[config.mk]
export PLATFORM = ihp-sg13g2
export DESIGN_NAME = hazard_unit
export DESIGN_NICKNAME = d
export VERILOG_FILES = /design/src/rtl/hazard_unit.sv
export SDC_FILE = /design/constraint.sdc
export NUM_CORES = 1
export LEC_CHECK = 0
export BUFFER_PORTS_ARGS = -buffer_cell sg13g2_buf_2
export CAP_MARGIN = 0
export CORE_AREA = 25 25 88 91
export DETAILED_ROUTE_END_ITERATION = 8
export DIE_AREA = 0 0 113 116
export PLACE_DENSITY = 0.58
export REMOVE_ABC_BUFFERS = 1
export SLEW_MARGIN = 20
export SYNTH_ARGS = -nofsm -noshare
export SYNTH_HDL_FRONTEND = slang
export SYNTH_SLANG_ARGS = --single-unit
[constraint.sdc]
create_clock -name Clock -period 2.3 [get_ports Clock]
set_input_delay 0.345 -clock Clock [delete_from_list [all_inputs] [get_ports Clock]]
set_output_delay 0.345 -clock Clock [all_outputs]
set_load 0.01 [all_outputs]
[src/rtl/hazard_unit.sv]
// hazard_unit: ID-stage hazard controller for a 5-stage pipeline.
// Detects load-use and branch-operand hazards, inserts one or two bubbles
// through a two-state stall FSM, and squashes the fetched instruction when a
// branch resolved in ID is taken.
// Optional build macro: HAZARD_STATS_EN adds saturating stall/flush counters.
module hazard_unit #(
  parameter int rwidth = 5
`ifdef HAZARD_STATS_EN
  ,
  parameter int cwidth = 32
`endif
) (
  input  logic              Clock,
  input  logic              Reset,
  input  logic [rwidth-1:0] IF_ID_RegisterRs,
  input  logic [rwidth-1:0] IF_ID_RegisterRt,
  input  logic              ID_Branch,
  input  logic              ID_Branch_Taken,
  input  logic              ID_EX_MemRead,
  input  logic              ID_EX_RegWrite,
  input  logic              ID_EX_RegDst,
  input  logic [rwidth-1:0] ID_EX_RegisterRt,
  input  logic [rwidth-1:0] ID_EX_RegisterRd,
  input  logic              EX_MEM_MemRead,
  input  logic [rwidth-1:0] EX_MEM_RegisterRd,
  output logic              PC_Write,
  output logic              IF_ID_Write,
  output logic              IF_ID_Flush,
  output logic              ID_EX_Flush,
  output logic              Stall
`ifdef HAZARD_STATS_EN
  ,
  output logic [cwidth-1:0] Stall_Count,
  output logic [cwidth-1:0] Flush_Count
`endif
);

  typedef enum logic {
    ST_RUN   = 1'b0,
    ST_STALL = 1'b1
  } state_t;

  state_t state, state_next;

  logic [rwidth-1:0] ex_dst;
  logic              h_lu;
  logic              h_ba;
  logic              h_bm;
  logic              need_two;
  logic              need_one;
  logic              branch_squash;

  // Destination of the instruction in EX depends on its RegDst control bit.
  assign ex_dst = ID_EX_RegDst ? ID_EX_RegisterRd : ID_EX_RegisterRt;

  // Register 0 is hardwired, so a zero destination never creates a dependency.
  assign h_lu = ID_EX_MemRead && (ID_EX_RegisterRt != '0) &&
                ((ID_EX_RegisterRt == IF_ID_RegisterRs) || (ID_EX_RegisterRt == IF_ID_RegisterRt));

  assign h_ba = ID_Branch && ID_EX_RegWrite && !ID_EX_MemRead && (ex_dst != '0) &&
                ((ex_dst == IF_ID_RegisterRs) || (ex_dst == IF_ID_RegisterRt));

  assign h_bm = ID_Branch && EX_MEM_MemRead && (EX_MEM_RegisterRd != '0) &&
                ((EX_MEM_RegisterRd == IF_ID_RegisterRs) || (EX_MEM_RegisterRd == IF_ID_RegisterRt));

  // A branch waiting on a load still in EX needs the loaded value in ID, hence two bubbles.
  assign need_two = h_lu && ID_Branch;
  assign need_one = h_lu || h_ba || h_bm;

  // State register: only the FSM state lives here; reset always returns to RUN.
  always_ff @(posedge Clock) begin
    if (Reset) state <= ST_RUN;
    else       state <= state_next;
  end

  // Next-state and output decode; stalls take priority over a taken-branch squash.
  always_comb begin
    state_next    = state;
    PC_Write      = 1'b1;
    IF_ID_Write   = 1'b1;
    IF_ID_Flush   = 1'b0;
    ID_EX_Flush   = 1'b0;
    Stall         = 1'b0;
    branch_squash = 1'b0;
    if (Reset) begin
      state_next  = ST_RUN;
      PC_Write    = 1'b0;
      IF_ID_Write = 1'b0;
      IF_ID_Flush = 1'b1;
      ID_EX_Flush = 1'b1;
    end else begin
      case (state)
        ST_RUN: begin
          if (need_one) begin
            PC_Write    = 1'b0;
            IF_ID_Write = 1'b0;
            ID_EX_Flush = 1'b1;
            Stall       = 1'b1;
            if (need_two) state_next = ST_STALL;
          end else if (ID_Branch && ID_Branch_Taken) begin
            IF_ID_Flush   = 1'b1;
            branch_squash = 1'b1;
          end
        end
        ST_STALL: begin
          PC_Write    = 1'b0;
          IF_ID_Write = 1'b0;
          ID_EX_Flush = 1'b1;
          Stall       = 1'b1;
          state_next  = ST_RUN;
        end
        default: state_next = ST_RUN;
      endcase
    end
  end

`ifdef HAZARD_STATS_EN
  // Saturating statistics counters for stall cycles and branch squashes.
  always_ff @(posedge Clock) begin
    if (Reset) begin
      Stall_Count <= '0;
      Flush_Count <= '0;
    end else begin
      if (Stall && !(&Stall_Count))         Stall_Count <= Stall_Count + 1'b1;
      if (branch_squash && !(&Flush_Count)) Flush_Count <= Flush_Count + 1'b1;
    end
  end
`else
  // Squash indication is only consumed by the statistics counters.
  logic unused_squash;
  assign unused_squash = branch_squash;
`endif

endmodule

==> results of run 1 <==
==> power by group through the flow <==
stage,combinational (mW),clock [mW],sequential [mW]
after floorplan,0.0490,0,0.0240
after global placement,0.0897,0,0.0241
after detailed placement,0.0905,0,0.0241
after CTS,0.0909,0,0.0241
after global routing,0.0999,0,0.0241
==> synthesized netlist by cell type <==
cell	number	area, um^2
a21o_1	3	38.1
a21oi_1	1	9.07
a21oi_2	1	14.5
a22oi_1	2	21.7
and2_1	2	18.1
buf_1	1	7.26
buf_16	1	45.4
dfrbpq_1	1	49.0
inv_1	3	16.3
mux2_1	1	18.1
mux2_2	4	79.8
nand2b_1	2	18.1
nand3_1	2	18.1
nand3b_1	1	12.7
nor2_1	4	29.0
nor2b_1	1	9.07
nor3_1	10	90.7
nor4_1	1	10.9
nor4_2	2	43.5
o21ai_1	3	27.2
or2_1	2	18.1
or4_1	2	29.0
tiehi	1	7.26
xnor2_1	4	58.1
xor2_1	26	377
==> tightest hold or removal path, stage by stage (launching register included) <==
cell and delay (ns):
dfrbpq_1 0.17, nor3_1 0.04, and2_1 0.07
==> metrics by stage <==
stage | std cells | hold WS, ns | setup WS (ns)
2_1_floorplan | 79 | 0.312 | 0.795
3_3_place_gp | 116 | 0.330 | 0.632
3_5_place_dp | 116 | 0.331 | 0.605
4_1_cts | 116 | 0.333 | 0.601
5_1_grt | 116 | 0.352 | 0.541
6_report | 116 | 0.328 | 0.603
==> cell families after synthesis <==
group / count (synthesis)
xor+xnor: 30
simple gates: 29
compound gates: 10
mux: 5
buf+inv: 5
flops: 1
other cells: 1
==> per-layer routing <==
metal / vias up / GRT usage [%]
Metal5: - / 0
Metal4: 0 / 0
Metal3: 0 / 5.04
Metal2: 258 / 7.28
Metal1: 347 / -
==> worst min-delay path by stage <==
stage	startpoint	to	slack, ns	cells past startpoint
after floorplan	state	state	0.31	2
after CTS	state	state	0.33	2
final	state	state	0.33	2
after detailed placement	state	state	0.33	2
after global placement	state	state	0.33	2
after global routing	state	state	0.35	2
==> cell type report <==
cell class | instances | area share (%)
flip-flops and latches | 1 | 3.63
repair buffers | 37 | 24.9
inverters | 3 | 1.21
multi-input cells | 74 | 69.8
tie cells | 1 | 0.538
==> impl_results.md, run 1 <==
* Status: complete, no violations
* Hold Path Class: reg2reg
* Drt pass-1 iters at 3
* Power Density at 85.2 mW/mm^2
* Reg2reg setup slack at 1.81 ns
* Final RePlAce weighted congestion at 0.512
* Post-CTS setup buffers at 0
* # hold bufs at CTS at 0
* Vias per cell at 5.22
* Cell Rows at 17
* Skew-Pair Late Insertion Delay at 0 ns
* Largest family of logic cells by synthesized area: XOR/XNOR gates
* Reg area at 49.0 um^2
* Hold Fails Final Rpt at 0
* Post-layout min period at 1.70 ns
* Critical path depth at 8
* Multi-input gate area at 942 um^2
* Slew Viols, Final at 0
* Post-DP HPWL at 2810 um
* CP cell instances: buf_2, mux2_1, xor2_1, nor4_1, a22oi_1, a21o_1, a21oi_2, buf_2
* Share of cells above drive strength 1 at 37.9%
* Syn Area/Cell at 13.2 um^2
* Final setup fails at 0
* Pin count of the biggest net entering global routing at 8
* Final Routed Wirelength at 3040 um
* Post-Layout Inst Area at 0.00135 mm^2
* Total Routing Usage GR at 3.03%
* R2R cell count at 2
* Comb pwr at 0.0908 mW
* Slew HR at 93.7%
* Seq/Total Area, Yosys at 4.59%
* Total of max-cap violations at 0
* Compound-Gate Fraction of Synth Area at 10.4%
* Switching part of the total at 36.7%
* Sequential Power Share at 20.9%
* FF+latch count, synth at 1
* Total grt overflow at 0
* Layout Nets at 151
* Post-synthesis simple-gate area fraction at 27.9%
* Dpl cell area at 0.00135 mm^2
* VDD IR max at 0.656 mV
* Biggest regs: state: 1 flops
* Sequential power at 0.0241 mW
* Area Overhead vs Synth at 26.5%
* Drc violations at 0
* Core area at 0.00401 mm^2
* Initial antenna violation count at 0
* Commonest non-fill, non-tap cell in the layout: buf_2
* First-pass GRT wire length at 4460 um
* Crit path top cell by count: buf_2
* Slew @ Worst Pin at 0.158 ns
* CP Class: in2out
* Crit path DAT at 1.35 ns
* Die Wd at 113 um
* CP Capture Point: Stall
* Crit-path leading delay family: compound AO/OA/AOI/OAI gates
* Ys Warns at 1
* Top Metal Used: Metal3
* Antenna diodes at 0
* Combinational share of power at 79.0%
* Buf+Inv Stages, Crit Path at 2
* XOR/XNOR Fraction of Synth Area at 40.8%
* Die area at 0.0131 mm^2
* Post-synthesis mux area share at 9.18%
* Sw Pwr at 0.0422 mW
* Final clock period utilization by the worst path at 73.8%
* CP startpoint: ID_EX_RegDst
* Overall Power at 0.115 mW
* Mapped cell area at 0.00107 mm^2
* Internal power at 0.0727 mW
* Leakage power at 169 nW
* Number of flip-flops in the largest register at 1
* Die height at 116 um
* Post_cts resized at 0
* Metal2 wire length at 1670 um
* Unrepaired setup endpoints after global routing: false
* Vias in the first global route at 674
* Well Taps at 0
* CP Max Fanout at 7
* Fill cell count at 292
* Fin Setup TNS at 0 ns
* DR WL/cell at 26.2 um
* Final core utilization at 33.7%
* F_max at 589 MHz
* Crit. End Element: output port
* Antenna-violating nets left at 0
* Largest stage delay on the critical path at 0.21 ns
* Top reg by flops: state
* Vias at 605
* Initial core utilization at 26.6%
* Most frequent cells in the layout: buf_2, xor2_1, nor3_1
* Metal3 wire len at 1370 um
* IO Port Bufs at 37
* Slowest cell on crit path: mux2_1
* Clock skew at 0 ns
* FF-to-FF Start: state
* CP Data Required Time at 1.96 ns
* Routed Metal4 length at 0 um
* Syn Inst Count at 81
* Max-fanout violation count at 0
* Clk pin slew, worst setup/hold paths at 0 ns
* Capturing point of the worst reg2reg path: state
* CP startpoint kind: input port
* Largest power group: combinational cells
* Top Ports at 38
* Initial DRC count at 32
* Post-synthesis cell type count at 25
(Power assumes the default switching activity.)
==> inputs of run 2 (changes only) <==
--- a/config.mk
+++ b/config.mk
@@ -10,7 +10,7 @@
 export CORE_AREA = 25 25 88 91
 export DETAILED_ROUTE_END_ITERATION = 8
 export DIE_AREA = 0 0 113 116
-export PLACE_DENSITY = 0.58
+export PLACE_DENSITY = 0.6
 export REMOVE_ABC_BUFFERS = 1
 export SLEW_MARGIN = 20
 export SYNTH_ARGS = -nofsm -noshare
==> constraint.sdc (replaced) <==
create_clock -name Clock -period 1.5 [get_ports Clock]
set_input_delay 0.225 -clock Clock [delete_from_list [all_inputs] [get_ports Clock]]
set_output_delay 0.225 -clock Clock [all_outputs]
set_load 0.01 [all_outputs]
==> impl_results.md, run 2 (synthesis results as in run 1) <==
* Status: complete, no violations
* CP Data Required Time at 1.27 ns
* Routed Metal4 length at 3 um
* Sequential power at 0.0369 mW
* Core area at 0.00401 mm^2
* Final RePlAce weighted congestion at 0.523
* Worst setup margin at 0.0173 ns
* Buf+Inv Stages, Crit Path at 2
* Area Overhead vs Synth at 35.0%
* IO Port Bufs at 37
* Power Density at 130 mW/mm^2
* # hold bufs at CTS at 0
* DR WL/cell at 26.8 um
* Largest power group: combinational cells
* Die height at 116 um
* VDD IR max at 1.07 mV
* Final setup fails at 0
* Pin count of the biggest net entering global routing at 8
* First-pass GRT wire length at 4620 um
* Antenna-violating nets left at 0
* Sw Pwr at 0.0664 mW
* CP startpoint kind: input port
* FF-to-FF Start: state
* Drc violations at 0
* CP Max Fanout at 3
* Crit-path leading delay family: compound AO/OA/AOI/OAI gates
* Die Wd at 113 um
* Vias per cell at 5.40
* Hold path startpoint: state
* Metal2 wire length at 1780 um
* Fin Setup TNS at 0 ns
* Comb pwr at 0.150 mW
* Clock skew at 0 ns
* Reg2reg setup slack at 1.01 ns
* CP cell instances: buf_16, or4_1, o21ai_1, nor4_2, a22oi_1, a21o_1, nand3b_1, buf_2
* Layout Nets at 152
* Slowest cell on crit path: or4_1
* Commonest non-fill, non-tap cell in the layout: buf_2
* Total grt overflow at 0
* Hold Fails Final Rpt at 0
* Final Routed Wirelength at 3140 um
* Share of cells above drive strength 1 at 39.3%
* Skew-Pair Late Insertion Delay at 0 ns
* F_max at 674 MHz
* Leakage power at 169 nW
* Vias in the first global route at 694
* Clk pin slew, worst setup/hold paths at 0 ns
* Hold Path Class: reg2reg
* Min-Delay Endpoint: state
* Combinational share of power at 80.2%
* Initial core utilization at 26.6%
* Post-DP HPWL at 2860 um
* Biggest regs: state: 1 flops
* Slew Viols, Final at 0
* Max-fanout violation count at 0
* Metal3 wire len at 1360 um
* Initial antenna violation count at 0
* Hold path depth at 2
* Internal power at 0.120 mW
* Top Ports at 38
* Hold slack at 0.332 ns
* Capturing point of the worst reg2reg path: state
* Die area at 0.0131 mm^2
* Total of max-cap violations at 0
* Number of flip-flops in the largest register at 1
* Crit path DAT at 1.26 ns
* Well Taps at 0
* Final clock period utilization by the worst path at 98.8%
* Switching part of the total at 35.5%
* Top reg by flops: state
* Drt pass-1 iters at 4
* Sequential Power Share at 19.7%
* Initial DRC count at 30
* CP startpoint: ID_EX_RegisterRd[4]
* Slew @ Worst Pin at 0.199 ns
* Most frequent cells in the layout: buf_2, xor2_1, nor3_1
* Post-layout min period at 1.48 ns
* Largest stage delay on the critical path at 0.20 ns
* Unrepaired setup endpoints after global routing: true
* Cell Rows at 17
* Antenna diodes at 0
* R2R cell count at 2
* Crit. End Element: output port
* Total Routing Usage GR at 3.13%
* Slew HR at 92.1%
* Dpl ws at 0.0219 ns
* Vias at 632
* CP Class: in2out
==> run 2: what timing repair did <==
action                     in CTS  in global routing
gates resized for setup         0                  7
setup endpoints to repair       0                  5
setup buffers                   0                  1
==> run 2: power groups by stage <==
stage               registers, mW  clock network (mW)  logic [mW]
global placement           0.0369                   0       0.138
detailed placement         0.0369                   0       0.139
floorplan                  0.0369                   0      0.0751
global route               0.0369                   0       0.165
CTS                        0.0369                   0       0.140
==> run 2: cell type report <==
cell class,count,area [um^2]
tie,1,7.26
multi-input combinational,74,960
fill,271,2570
timing repair buffer,38,408
sequential,1,49.0
inverter,3,16.3
==> run 2: worst max path at each step <==
stage,to,depth (start not counted)
6_report,ID_EX_Flush,8
5_1_grt,ID_EX_Flush,8
4_1_cts,Stall,8
3_5_place_dp,Stall,8
3_3_place_gp,Stall,8
2_1_floorplan,IF_ID_Write,6
==> run 2: per-layer routing <==
metal	vias to the layer above	share of wire, %	GRT usage, %
Metal1	349	-	-
Metal2	281	57	7.81
Metal3	2	43	4.98
Metal4	0	0.096	0
Metal5	-	0	0
==> run 2: worst reg2reg max path, delay by kind of cell, from the launching register on <==
family	cells	stage delay [ns]
AND/OR/NAND/NOR	2	0.20
flip-flops	1	0.17
==> run 2: per-stage QoR <==
stage	cell area, um^2	std cells	util [%]	total power [mW]
after floorplan	1010	79	-	0.112
after global placement	1350	116	33.7	0.174
after detailed placement	1350	116	33.7	0.176
after CTS	1350	116	33.7	0.177
after global routing	1440	117	35.9	0.202
final	1440	117	35.9	0.187
==> inputs of run 3 (changes only) <==
--- a/config.mk
+++ b/config.mk
@@ -11,6 +11,7 @@
 export DETAILED_ROUTE_END_ITERATION = 8
 export DIE_AREA = 0 0 113 116
 export PLACE_DENSITY = 0.6
+export RECOVER_POWER = 100
 export REMOVE_ABC_BUFFERS = 1
 export SLEW_MARGIN = 20
 export SYNTH_ARGS = -nofsm -noshare
==> impl_results.md, run 3 (synthesis results as in run 1) <==
* Die height at 116 um
* Area Overhead vs Synth at 34.9%
* Crit. End Element: output port
* CP Max Fanout at 3
* Hold Fails Final Rpt at 0
* Post-DP HPWL at 2860 um
* Slowest cell on crit path: or4_1
* Hold slack at 0.332 ns
* Power Density at 130 mW/mm^2
* Fill cell count at 271
* Core area at 0.00401 mm^2
* Vias at 636
* Final clock period utilization by the worst path at 98.8%
* Internal power at 0.120 mW
* Overall Power at 0.187 mW
* Drt pass-1 iters at 4
* Crit path DAT at 1.26 ns
* Status: complete, no violations
* Share of cells above drive strength 1 at 38.5%
* First-pass GRT wire length at 4620 um
* Die area at 0.0131 mm^2
* Drc violations at 0
* Post-Layout Inst Area at 0.00144 mm^2
* Initial core utilization at 26.6%
* Capturing point of the worst reg2reg path: state
* CP Data Required Time at 1.27 ns
* Slew @ Worst Pin at 0.199 ns
* Total Routing Usage GR at 3.13%
* CP startpoint kind: input port
* Layout Nets at 152
* Clock skew at 0 ns
* Vias in the first global route at 694
* Cell Rows at 17
* Hold path depth at 2
* Final core utilization at 35.9%
* # hold bufs at CTS at 0
* Pin count of the biggest net entering global routing at 8
* Slew Viols, Final at 0
* Well Taps at 0
* Total grt overflow at 0
* DR WL/cell at 26.8 um
* Total of max-cap violations at 0
* Largest stage delay on the critical path at 0.20 ns
* Vias per cell at 5.44
* Clk pin slew, worst setup/hold paths at 0 ns
* Sw Pwr at 0.0665 mW
* Final Routed Wirelength at 3140 um
* Sequential Power Share at 19.8%
* Min-Delay Endpoint: state
* Top Ports at 38
* Leakage power at 169 nW
* Final RePlAce weighted congestion at 0.523
* Max-fanout violation count at 0
* Post-layout min period at 1.48 ns
* Hold path startpoint: state
* IO Port Bufs at 37
* Comb pwr at 0.150 mW
* Antenna-violating nets left at 0
* FF-to-FF Start: state
* Initial DRC count at 30
* Biggest regs: state: 1 flops
* Reg2reg setup slack at 1.01 ns
* F_max at 674 MHz
* Number of flip-flops in the largest register at 1
* Top reg by flops: state
* VDD IR max at 1.07 mV
* CP cell instances: buf_16, or4_1, o21ai_1, nor4_2, a22oi_1, a21o_1, nand3b_1, buf_2
* Dpl cell area at 0.00135 mm^2
* Fin Setup TNS at 0 ns
* Switching part of the total at 35.6%
* Final setup fails at 0
* Hold Path Class: reg2reg
* Unrepaired setup endpoints after global routing: true
* Slew HR at 92.1%
* Initial antenna violation count at 0
* Crit-path leading delay family: compound AO/OA/AOI/OAI gates
* R2R cell count at 2
* Largest power group: combinational cells
* Buf+Inv Stages, Crit Path at 2
* Most frequent cells in the layout: buf_2, xor2_1, nor3_1
* Die Wd at 113 um
* Commonest non-fill, non-tap cell in the layout: buf_2
* CP Class: in2out
* Combinational share of power at 80.2%
* Skew-Pair Late Insertion Delay at 0 ns
* Sequential power at 0.0369 mW
* Antenna diodes at 0
==> run 3: tightest hold or removal path, stage by stage, from the launching register on <==
cell	delay (ns)
dfrbpq_1	0.18
nor3_1	0.05
and2_1	0.07
==> run 3: how the worst max path moves through the flow <==
| stage | start | end | depth (start not counted) | slack [ns] |
|---|---|---|---|---|
| detailed placement | ID_EX_RegDst | Stall | 8 | 0.02 |
| global placement | ID_EX_RegDst | Stall | 8 | 0.07 |
| floorplan | ID_EX_RegisterRd[0] | IF_ID_Write | 6 | 0.23 |
| global route | ID_EX_RegisterRd[4] | ID_EX_Flush | 8 | -0.05 |
| finish | ID_EX_RegisterRd[4] | ID_EX_Flush | 8 | 0.02 |
| CTS | ID_EX_RegDst | Stall | 8 | 0.02 |
==> run 3: metal layers <==
layer	global-route usage, %	routed length [um]	part of all wire (%)	vias up
Metal2	7.81	1780	57	285
Metal1	-	-	-	349
Metal5	0	0	0	-
Metal3	4.98	1360	43	2
Metal4	0	3	0.096	0
==> run 3: what timing repair did <==
item / CTS / global route
resized for setup: 0 / 7
setup endpoints to repair: 0 / 5
setup buffers: 0 / 1
==> run 3: final cells by class <==
| cell class | count | area, um^2 | share of cell area (%) |
|---|---|---|---|
| Inverter | 3 | 16.3 | 1.13 |
| Tie cell | 1 | 7.26 | 0.504 |
| Sequential cell | 1 | 49.0 | 3.40 |
| Timing Repair Buffer | 38 | 406 | 28.2 |
| Multi-Input combinational cell | 74 | 960 | 66.7 |
==> run 3: through the flow <==
stage / setup slack [ns] / instances
after floorplan: 0.235 / 79
after global placement: 0.0740 / 116
after detailed placement: 0.0219 / 116
after CTS: 0.0178 / 116
after global routing: -0.0514 / 117
final: 0.0173 / 117
==> run 3: power by group through the flow <==
stage / registers [mW] / logic (mW) / clock network, mW
after floorplan: 0.0369 / 0.0751 / 0
after CTS: 0.0369 / 0.140 / 0
after global placement: 0.0369 / 0.138 / 0
after global routing: 0.0369 / 0.165 / 0
after detailed placement: 0.0369 / 0.139 / 0
